--- src/rtl/cpu_sequencer.sv ---
// Multi-cycle fetch/decode/execute/memory/writeback sequencer for the 9-bit core.
// Owns halt/fault, the memory wait timeout, and the saturating retire and busy-cycle counters.
module cpu_sequencer #(
    parameter int cnt_width   = 16,
    parameter int mem_timeout = 15
) (
    input  logic                 clk,
    input  logic                 start,
    input  logic                 is_halt,
    input  logic                 is_mem,
    input  logic                 is_branch,
    input  logic                 taken,
    input  logic                 dec_wr,
    input  logic                 mem_ack,
    output logic                 ir_load,
    output logic                 rf_we,
    output logic                 mem_req,
    output logic                 pc_en,
    output logic                 pc_sel_tgt,
    output logic                 halt,
    output logic                 fault,
    output logic                 busy,
    output logic [2:0]           state_dbg,
    output logic [cnt_width-1:0] instr_count,
    output logic [cnt_width-1:0] cycle_count
);

    typedef enum logic [2:0] {
        S_IDLE   = 3'd0,
        S_FETCH  = 3'd1,
        S_DECODE = 3'd2,
        S_EXEC   = 3'd3,
        S_MEM    = 3'd4,
        S_WB     = 3'd5,
        S_HALTED = 3'd6
    } state_t;

    localparam int                WAIT_W     = $clog2(mem_timeout + 1);
    localparam logic [WAIT_W-1:0] WAIT_LIMIT = WAIT_W'(mem_timeout);

    state_t              state;
    state_t              state_nxt;
    logic [WAIT_W-1:0]   wait_cnt;
    logic [WAIT_W-1:0]   wait_cnt_nxt;
    logic [WAIT_W-1:0]   wait_inc;
    logic                retire;
    logic                timeout;
    logic                in_flight;
    logic                fault_q;

    // Counters stick at all-ones instead of wrapping.
    function automatic logic [cnt_width-1:0] sat_inc(input logic [cnt_width-1:0] v);
        return (&v) ? v : v + cnt_width'(1);
    endfunction

    assign wait_inc  = wait_cnt + WAIT_W'(1);
    assign in_flight = (state == S_FETCH) || (state == S_DECODE) || (state == S_EXEC) ||
                       (state == S_MEM)   || (state == S_WB);

    always_comb begin
        state_nxt    = state;
        wait_cnt_nxt = wait_cnt;
        retire       = 1'b0;
        timeout      = 1'b0;
        case (state)
            S_IDLE:   state_nxt = S_FETCH;
            S_FETCH:  state_nxt = S_DECODE;
            S_DECODE: begin
                if (is_halt) begin
                    state_nxt = S_HALTED;
                    retire    = 1'b1;
                end else begin
                    state_nxt = S_EXEC;
                end
            end
            S_EXEC: begin
                if (is_mem) begin
                    state_nxt    = S_MEM;
                    wait_cnt_nxt = '0;
                end else begin
                    state_nxt = S_WB;
                end
            end
            S_MEM: begin
                // An ack in the timeout cycle still completes the access.
                if (mem_ack) begin
                    state_nxt = S_WB;
                end else begin
                    wait_cnt_nxt = wait_inc;
                    if (wait_inc == WAIT_LIMIT) begin
                        state_nxt = S_HALTED;
                        timeout   = 1'b1;
                    end
                end
            end
            S_WB: begin
                state_nxt = S_FETCH;
                retire    = 1'b1;
            end
            S_HALTED: state_nxt = S_HALTED;
            default:  state_nxt = S_FETCH;
        endcase
    end

    always_ff @(posedge clk) begin
        if (start) begin
            state       <= S_IDLE;
            wait_cnt    <= '0;
            fault_q     <= 1'b0;
            instr_count <= '0;
            cycle_count <= '0;
        end else begin
            state    <= state_nxt;
            wait_cnt <= wait_cnt_nxt;
            if (timeout) begin
                fault_q <= 1'b1;
            end
            if (retire) begin
                instr_count <= sat_inc(instr_count);
            end
            if (in_flight) begin
                cycle_count <= sat_inc(cycle_count);
            end
        end
    end

    // Strobes are decoded from the state register; only rf_we and pc_sel_tgt see inputs.
    assign ir_load    = (state == S_FETCH);
    assign mem_req    = (state == S_MEM);
    assign pc_en      = (state == S_WB);
    assign rf_we      = (state == S_WB) && dec_wr;
    assign pc_sel_tgt = (state == S_WB) && is_branch && taken;
    assign halt       = (state == S_HALTED);
    assign fault      = fault_q;
    assign busy       = in_flight;
    assign state_dbg  = state;

endmodule
--- config.mk ---
export PLATFORM = asap7
export DESIGN_NAME = cpu_sequencer
export DESIGN_NICKNAME = d
export VERILOG_FILES = /design/src/rtl/cpu_sequencer.sv
export SDC_FILE = /design/constraint.sdc
export NUM_CORES = 1
export LEC_CHECK = 0
export ABC_AREA = 1
export BUFFER_PORTS_ARGS = -buffer_cell BUFx2_ASAP7_75t_R
export CAP_MARGIN = 0
export CELL_PAD_IN_SITES_DETAIL_PLACEMENT = 1
export CELL_PAD_IN_SITES_GLOBAL_PLACEMENT = 1
export CORE_UTILIZATION = 45
export CORNER = TC
export DETAILED_ROUTE_END_ITERATION = 10
export GPL_ROUTABILITY_DRIVEN = 0
export MAX_ROUTING_LAYER = M5
export PLACE_DENSITY_LB_ADDON = 0.1
export REMOVE_ABC_BUFFERS = 1
export SYNTH_ARGS = -nofsm -noshare
export SYNTH_HDL_FRONTEND = slang
export SYNTH_SLANG_ARGS = --single-unit
--- constraint.sdc ---
# times in ps, capacitances in fF
create_clock -name clk -period 644 [get_ports clk]
set_clock_uncertainty 15 [all_clocks]
set_input_delay 64.4 -clock clk [delete_from_list [all_inputs] [get_ports clk]]
set_output_delay 64.4 -clock clk [all_outputs]
set_load 5 [all_outputs]
==> impl_metrics.env, run 1 <==
export IMPL_boundaryPins=51
export IMPL_finalSetupViolCount=0
export IMPL_min_path_type="in -> reg"
export IMPL_intPower_mw=0.121
export IMPL_cp_max_fo=14
export IMPL_r2r_end="instr_count[0]"
export IMPL_n_antenna_cell=0
export IMPL_wirelength_um=697
export IMPL_yosysMostFrequentCell="NAND2x1"
export IMPL_worst_setup_path_type="reg -> reg"
export IMPL_ir_drop_v=0.00167
export IMPL_use_m2_pct=16.3
export IMPL_worstPathRequired_ps=668
export IMPL_synth_fa_ha_area_share_pct=0
export IMPL_synth_cells=319
export IMPL_cts_resized=0
export IMPL_holdPathStages=4
export IMPL_p_sw_mw=0.0974
export IMPL_dp_hpwl_um=535
export IMPL_drc=0
export IMPL_postLayoutCoreUtil_pct=52.5
export IMPL_postCtsHoldBufs=0
export IMPL_clkSinkCount=40
export IMPL_drt_iter0_drc=32
export IMPL_cts_path_max_buffers=2
export IMPL_synthFlopType="DFFHQNx1"
export IMPL_cts_made_buffers=5
export IMPL_crit_arrival_ps=374
export IMPL_use_m3_pct=14.3
export IMPL_area_growth_pct=13.1
export IMPL_total_leakage_power_nw=37.9
export IMPL_critPathMaxStageDelay_ps=99
export IMPL_worstRegToRegCells=7
export IMPL_timing_rr_start="state_dbg[0]"
export IMPL_maxSlewViolCount=0
export IMPL_grtUsagem4_pct=2.09
export IMPL_synthTopCellsByArea="DFFHQNx1 (31%), NAND2x1 (11%), NOR2x1 (10%), AOI21x1 (10%), INVx1 (5.1%)"
export IMPL_yosysTopAreaCell="DFFHQNx1"
export IMPL_yosysUniqueCellTypes=31
export IMPL_crit_path_cell_trace="INVx8, AND3x1, AOI21x1, INVx3, OAI21x1, XOR2x2, NOR2x1"
export IMPL_synth_seq_area_share_pct=31.1
export IMPL_dieArea_sq_um=124
export IMPL_power_frac_seq_pct=42.1
export IMPL_yosys_area_share_simple_pct=32.9
export IMPL_postCtsSetupBuffers=0
export IMPL_grt_max_degree=25
export IMPL_clockRootBuffer="BUFx2"
export IMPL_fp_dieW_um=11.1
export IMPL_max_cap_violations=0
export IMPL_slew_headroom_pct=43.6
export IMPL_ys_ff_latch=40
export IMPL_period_minus_slack_ps=350
export IMPL_synth_compound_area_share_pct=21.1
export IMPL_viasPerCell=6.07
export IMPL_synth_warnings=1
export IMPL_finalWorstSetupSlack_ps=294
export IMPL_path_clk_slew_ps=35
export IMPL_worst_setup_path_start_kind="register"
export IMPL_post_place_ws_ps=282
export IMPL_synthArstFlopShare_pct=0
export IMPL_finalNetCount=373
export IMPL_status="complete, no violations"
export IMPL_cts_tree="built"
export IMPL_wl_per_cell_um=1.61
export IMPL_fin_setup_tns_ps=0
export IMPL_hp_start="is_halt"
export IMPL_grtUsageTotal_pct=9.33
export IMPL_worst_slew_pin_slew_ps=180
export IMPL_grt_ovfl_total=0
export IMPL_rows=33
export IMPL_clk_latency_ps=55
export IMPL_pwr_share_clk_pct=17.1
export IMPL_synth_area_per_cell_sq_um=0.118
export IMPL_drt_pass1_iterations=2
export IMPL_endpoint_kind="register"
export IMPL_cpMaxStageDelayCell="DFFHQNx1"
export IMPL_finalHoldViolCount=0
export IMPL_period_share_pct=54.4
export IMPL_power_density_mw_per_mm2=5150
export IMPL_drive_above_1_share_pct=29.2
export IMPL_fmax_mhz=2860
export IMPL_numPortBuffers=50
export IMPL_rsz0062_at_grt="false"
export IMPL_antenna_left=0
export IMPL_route_vias_total=2623
export IMPL_synth_xor_area_share_pct=4.71
export IMPL_synth_common_cells="NAND2x1 (48), INVx1 (44), NOR2x1 (44)"
export IMPL_grt_pass1_wl_mm=1.16
export IMPL_combPwrFrac_pct=40.9
export IMPL_core_sq_um=80.8
export IMPL_whs_endpoint="state_dbg[2]"
export IMPL_start_util_pct=46.4
export IMPL_chipHeight_um=11.1
export IMPL_grt_busiest_layer="M2"
export IMPL_first_global_vias=2680
export IMPL_h_tree_depth=2
export IMPL_swShare_pct=44.6
export IMPL_synth_top_area_share_pct=31.1
export IMPL_r2r_slack_ps=294
export IMPL_synthesis_area_sq_um=37.5
export IMPL_synth_comb_area_leader="simple AND/OR/NAND/NOR gates"
## metrics by stage
stage          hold slack, ps  area, sq um  std cells  power (mW)
2_1_floorplan            40.1         36.2        308       0.166
3_3_place_gp             42.9         41.8        424       0.185
3_5_place_dp             44.0         41.8        424       0.186
4_1_cts                  28.9         42.4        432       0.221
5_1_grt                  27.6         42.4        432       0.227
6_report                 31.8         42.4        432       0.218
## critical path, delay by kind of cell (launching register included)
| family | cells | cell delay (ps) |
|---|---|---|
| buffers and inverters | 2 | 36 |
| flip-flops | 1 | 99 |
| AND/OR/NAND/NOR | 2 | 47 |
| AO/OA/AOI/OAI | 2 | 80 |
| XOR/XNOR | 1 | 51 |
## power groups by stage
stage          combinational, mW  sequential, mW  clock [mW]
2_1_floorplan             0.0713          0.0944           0
3_3_place_gp              0.0899          0.0953           0
3_5_place_dp              0.0902          0.0953           0
4_1_cts                   0.0903          0.0919      0.0386
5_1_grt                   0.0935          0.0922      0.0409
6_report                  0.0892          0.0918      0.0373
## sequential cells by signal, indices dropped and copies added (netlist names)
name,cells
state_dbg,3
wait_cnt,4
fault,1
instr_count,16
cycle_count,16
## kinds of logic after synthesis
logic type	after synthesis
compound gates	71
buf+inv	63
xor+xnor	11
flops	40
simple gates	134
## metal layers
metal  up-vias  wire [um]
M2        1412        301
M4          25         39
M7           -          0
M6           0          0
M5           0         19
M1        1087          -
M3          99        336
## cell type report
cell class                      instances  area [sq um]
Clock buffer                            8         0.627
Timing Repair Buffer                   50          3.65
Sequential cell                        40          11.7
Multi-Input combinational cell        216          22.0
Inverter                               52          2.52
Fill cell                             635          38.4
Tap cell                               66          1.92
## placed cells by master (no fill, tap or decap), drive strengths merged
cell type,Yosys,routed
OA21,8,8
OR2,1,1
BUF,11,58
AOI21,32,32
NOR2,49,49
AND4,2,2
AOI211,1,1
XNOR2,1,1
NAND2,49,49
AO32,2,2
DFFHQN,40,40
AND2,14,14
AO21,11,11
OR4,2,2
OA211,1,1
NOR3,1,1
NAND3,2,2
OAI21,16,16
AND3,10,10
INV,52,52
OR3,4,4
XOR2,10,10
## how the worst max path moves through the flow
stage                 startpoint              to  slack, ps  cells after the start
detailed placement         start     wait_cnt[0]        282                      3
CTS                 state_dbg[0]  instr_count[0]        294                      7
floorplan           state_dbg[0]  instr_count[0]        291                      7
global placement           start     wait_cnt[0]        282                      3
finish              state_dbg[0]  instr_count[0]        294                      7
global route        state_dbg[0]  instr_count[0]        280                      7
No activity file was read; power rests on OpenSTA's default activity.
==> run 2, diff against run 1 <==
Settings changed: CORE_UTILIZATION 45 to 44.
Clock period 644 ps to 350 ps, I/O delays scaled along.
==> run 2 against run 1 <==
Net effect:
- via count rose by 0.99%
- first-iteration DRC count rose by 31%
- die area rose by 1.9%
- combinational power rose by 96%
- clock power rose by 140%
- setup slack got worse by 270 ps
- fmax rose by 8.3%
- final cell count rose by 1.6%
- sequential share of layout area fell by 0.58 points
- cell area rose by 2.2%
- global-route usage rose by 0.083 points
- largest power group is now combinational logic
- highest routed layer unchanged
==> impl_metrics.env, run 2 (synthesis gave the netlist of run 1 again) <==
export IMPL_status="complete, no violations"
export IMPL_placed_cells=430
export IMPL_numPortBuffers=50
export IMPL_largestRegisters="cycle_count (16), instr_count (16), wait_cnt (4)"
export IMPL_hp_start="is_mem"
export IMPL_fmax_mhz=3090
export IMPL_cts_resized=0
export IMPL_finalNetCount=380
export IMPL_min_path_type="in -> reg"
export IMPL_first_global_vias=2654
export IMPL_drc=0
export IMPL_grt_max_degree=24
export IMPL_ir_drop_v=0.00332
export IMPL_layout_common_cells="BUFx2 (56), NAND2x1 (48), INVx1 (44), NOR2x1 (44), DFFHQNx1 (40)"
export IMPL_rows=33
export IMPL_clockRootBuffer="BUFx2"
export IMPL_timing_rr_start="state_dbg[1]"
export IMPL_core_sq_um=81.8
export IMPL_fillers=641
export IMPL_period_minus_slack_ps=323
export IMPL_dp_hpwl_um=553
export IMPL_worst_setup_path_type="reg -> reg"
export IMPL_total_leakage_power_nw=39.6
export IMPL_dieArea_sq_um=126
export IMPL_h_tree_depth=2
export IMPL_final_design_area_no_fill_sq_um=43.3
export IMPL_r2r_slack_ps=27
export IMPL_worst_setup_path_start_kind="register"
export IMPL_maxSlewViolCount=0
export IMPL_area_growth_pct=15.6
export IMPL_route_vias_total=2649
export IMPL_finalSetupViolCount=0
export IMPL_power_density_mw_per_mm2=9930
export IMPL_whs_endpoint="state_dbg[0]"
export IMPL_wl_per_cell_um=1.62
export IMPL_boundaryPins=51
export IMPL_holdPathStages=4
export IMPL_endpoint_kind="register"
export IMPL_cts_tree="built"
export IMPL_clk_latency_ps=54
export IMPL_drive_above_1_share_pct=30.6
export IMPL_cts_made_buffers=5
export IMPL_postCtsSetupBuffers=0
export IMPL_n_antenna_cell=0
export IMPL_instances_no_fill=439
export IMPL_crit_arrival_ps=347
export IMPL_path_clk_slew_ps=39
export IMPL_cp_max_fo=10
export IMPL_clkSinkCount=40
export IMPL_viasPerCell=6.03
export IMPL_multi_input_area_sq_um=22.0
export IMPL_dpl_cell_area_sq_um=42.4
export IMPL_drt_pass1_iterations=2
export IMPL_postLayoutCoreUtil_pct=53.0
export IMPL_slew_headroom_pct=42.4
export IMPL_grtUsageTotal_pct=9.41
export IMPL_worstRegToRegCells=9
export IMPL_drt_iter0_drc=42
export IMPL_grt_ovfl_total=0
export IMPL_rsz0062_at_grt="false"
export IMPL_wirelength_um=713
export IMPL_worstPathRequired_ps=374
export IMPL_worst_slew_pin_slew_ps=184
export IMPL_layout_commonest_cell="BUFx2"
export IMPL_cts_path_max_buffers=2
export IMPL_chipHeight_um=11.2
export IMPL_period_share_pct=92.4
export IMPL_max_cap_violations=0
export IMPL_r2r_end="instr_count[8]"
export IMPL_seq_area_sq_um=11.7
export IMPL_antenna_left=0
export IMPL_grt_pass1_wl_mm=1.18
export IMPL_fp_dieW_um=11.2
export IMPL_finalHoldViolCount=0
export IMPL_start_util_pct=45.8
[run 2: changes by cell type in the layout (fill, tap and decap cells not counted), sizes merged]
cell / before / now
BUF: 58 / 65
[run 2: cell type report]
class / count / share of cell area [%]
Sequential cell: 40 / 26.9
Timing Repair Buffer: 57 / 9.93
Tap cell: 66 / 4.44
Multi-Input combinational cell: 216 / 50.8
Clock buffer: 8 / 2.05
Inverter: 52 / 5.82
[run 2: where the power goes]
group	switching, mW	total, mW	internal (mW)
combinational	0.124	0.175	0.0516
clock	0.0461	0.0897	0.0436
sequential	0.0143	0.165	0.151
total	0.184	0.430	0.246
[run 2: worst max-delay path: stages, from the launching register on]
cell and delay [ps]:
DFFHQNx1 78, INVx3 20, NAND2x1 27, NOR2x1 21
AOI21x1 33, INVx3 15, OAI21x1 30, BUFx3 42
NAND2x1 13, AOI21x1 12
[run 2: metal layers]
layer | GRT usage [%] | up-vias | wire length [um]
M7 | - | - | 0
M6 | - | 0 | 0
M5 | 1.88 | 0 | 21
M4 | 2.78 | 26 | 55
M3 | 13.7 | 112 | 322
M2 | 17.0 | 1410 | 312
M1 | - | 1101 | -
[run 2: per-stage QoR]
step	hold slack, ps	setup WS (ps)	setup TNS (ps)	power [mW]
2_1_floorplan	14.7	-2.72	-2.72	0.305
3_3_place_gp	43.3	41.1	0	0.347
3_5_place_dp	44.1	35.9	0	0.348
4_1_cts	5.35	25.9	0	0.434
5_1_grt	4.93	16.4	0	0.444
6_report	8.69	26.7	0	0.430
[run 2: worst max path at each step]
stage            startpoint  slack [ps]               to
2_1_floorplan  state_dbg[0]          -3   instr_count[0]
3_3_place_gp   state_dbg[0]          41  cycle_count[13]
3_5_place_dp   state_dbg[1]          36   instr_count[8]
4_1_cts        state_dbg[1]          26   instr_count[8]
5_1_grt        state_dbg[1]          16   instr_count[8]
6_report       state_dbg[1]          27   instr_count[8]
[run 2: timing repair]
item,in CTS,in global routing
setup endpoints to repair,0,0
hold buffers,1,0
hold endpoints to repair,1,0
==> run 3, diff against run 2 <==
Clock period 350 ps to 340 ps, I/O delays scaled along.
==> run 3 against run 2 <==
Net effect:
- combinational power rose by 8%
- register-to-register slack got worse by 3 ps
- final cell count rose by 1.4%
- critical path type unchanged
- critical endpoint is now cycle_count[15]
- largest cell class unchanged
==> impl_metrics.env, run 3 (synthesis gave the netlist of run 1 again) <==
export IMPL_postLayoutCoreUtil_pct=53.4
export IMPL_power_density_mw_per_mm2=9960
export IMPL_wirelength_um=723
export IMPL_r2r_slack_ps=23
export IMPL_worstPathRequired_ps=365
export IMPL_worst_setup_path_type="reg -> reg"
export IMPL_start_util_pct=45.8
export IMPL_hold_slack_ps=5.68
export IMPL_wl_m4_um=51
export IMPL_crit_arrival_ps=341
export IMPL_endpoint_kind="register"
export IMPL_route_vias_total=2681
export IMPL_clockRootBuffer="BUFx2"
export IMPL_period_share_pct=93.1
export IMPL_rows=33
export IMPL_min_path_type="in -> reg"
export IMPL_maxSlewViolCount=0
export IMPL_timing_rr_start="cycle_count[1]"
export IMPL_layout_common_cells="BUFx2 (56), NAND2x1 (48), INVx1 (44), NOR2x1 (44), DFFHQNx1 (40)"
export IMPL_finalHoldViolCount=0
export IMPL_grtUsageTotal_pct=9.74
export IMPL_drt_iter0_drc=19
export IMPL_rsz0062_at_grt="false"
export IMPL_combPwrFrac_pct=43.5
export IMPL_p_sw_mw=0.192
export IMPL_status="complete, no violations"
export IMPL_first_global_vias=2728
export IMPL_worstRegToRegCells=8
export IMPL_placed_cells=436
export IMPL_power_frac_seq_pct=39.2
export IMPL_finalSetupViolCount=0
export IMPL_cts_path_max_buffers=2
export IMPL_dieArea_sq_um=126
export IMPL_cts_tree="built"
export IMPL_final_design_area_no_fill_sq_um=43.7
export IMPL_finalNetCount=386
export IMPL_fp_dieW_um=11.2
export IMPL_swShare_pct=44.2
export IMPL_boundaryPins=51
export IMPL_max_cap_violations=0
export IMPL_clkSinkCount=40
export IMPL_worst_setup_path_start_kind="register"
export IMPL_grt_ovfl_total=0
export IMPL_chipHeight_um=11.2
export IMPL_fillers=639
export IMPL_n_antenna_cell=0
export IMPL_grt_max_degree=24
export IMPL_antenna_left=0
export IMPL_fmax_mhz=3160
export IMPL_cts_resized=0
export IMPL_core_sq_um=81.8
export IMPL_numPortBuffers=50
export IMPL_ir_drop_v=0.00367
export IMPL_largestRegisters="cycle_count (16), instr_count (16), wait_cnt (4)"
export IMPL_slew_headroom_pct=62.8
export IMPL_layout_commonest_cell="BUFx2"
export IMPL_drt_pass1_iterations=2
export IMPL_drc=0
export IMPL_instances_no_fill=445
export IMPL_fin_setup_tns_ps=0
export IMPL_area_growth_pct=16.5
export IMPL_viasPerCell=6.02
export IMPL_dpl_cell_area_sq_um=42.9
export IMPL_intPower_mw=0.243
export IMPL_total_leakage_power_nw=40.3
export IMPL_worst_slew_pin_slew_ps=119
export IMPL_grt_pass1_wl_mm=1.23
export IMPL_pwr_share_clk_pct=17.3
export IMPL_h_tree_depth=2
export IMPL_dp_hpwl_um=560
export IMPL_whs_endpoint="state_dbg[0]"
export IMPL_clk_latency_ps=55
export IMPL_cts_made_buffers=5
export IMPL_r2r_end="cycle_count[15]"
export IMPL_route_m3_wl_um=334
export IMPL_drive_above_1_share_pct=31.7
export IMPL_path_clk_slew_ps=39
export IMPL_m2_length_um=313
export IMPL_hp_start="is_mem"
export IMPL_period_minus_slack_ps=317
export IMPL_wl_per_cell_um=1.62
export IMPL_cp_max_fo=12
export IMPL_holdPathStages=4
run 3: critical path: stages (launching register included):
cell	delay [ps]
DFFHQNx1	75
NOR2x2	27
NAND2x2	31
NOR2x2	26
INVx1	15
OAI21x1	41
NOR2x1	34
NAND2x1	16
AOI21x1	13
run 3: layer usage:
metal  global-route usage, %  share of wire, %
M2                      17.5                43
M6                         -                 0
M4                      2.71               7.1
M5                      2.25               3.2
M7                         -                 0
M3                      14.1                46
run 3: how the worst max path moves through the flow:
| stage | start | endpoint | slack, ps | depth (start not counted) |
|---|---|---|---|---|
| finish | cycle_count[1] | cycle_count[15] | 23 | 8 |
| global placement | cycle_count[0] | cycle_count[13] | 34 | 8 |
| CTS | cycle_count[1] | cycle_count[15] | 23 | 8 |
| detailed placement | cycle_count[1] | cycle_count[13] | 31 | 8 |
| global route | cycle_count[1] | cycle_count[15] | 11 | 8 |
| floorplan | state_dbg[0] | instr_count[0] | -13 | 7 |
run 3: power groups by stage:
| stage | registers (mW) | logic (mW) | clock network, mW |
|---|---|---|---|
| 2_1_floorplan | 0.179 | 0.135 | 0 |
| 3_3_place_gp | 0.177 | 0.190 | 0 |
| 3_5_place_dp | 0.177 | 0.191 | 0 |
| 4_1_cts | 0.171 | 0.192 | 0.0766 |
| 5_1_grt | 0.171 | 0.199 | 0.0800 |
| 6_report | 0.171 | 0.189 | 0.0752 |
run 3: cell type report:
class / instances / area (sq um) / area share (%)
Inverter: 52 / 2.52 / 5.77
Multi-Input combinational cell: 216 / 22.0 / 50.4
Timing Repair Buffer: 63 / 4.88 / 11.2
Tap cell: 66 / 1.92 / 4.41
Sequential cell: 40 / 11.7 / 26.7
Clock buffer: 7 / 0.598 / 1.37
Clock inverter: 1 / 0.0729 / 0.167
run 3: through the flow:
stage          power, mW  worst slack (ps)
2_1_floorplan      0.314             -12.7
3_3_place_gp       0.367              34.4
3_5_place_dp       0.368              30.6
4_1_cts            0.439              23.0
5_1_grt            0.450              11.5
6_report           0.435              23.4
run 3: timing repair:
| item | in CTS | in global routing |
|---|---|---|
| setup buffers | 0 | 0 |
| endpoints found under the hold margin | 1 | 0 |
| hold buffers | 1 | 0 |
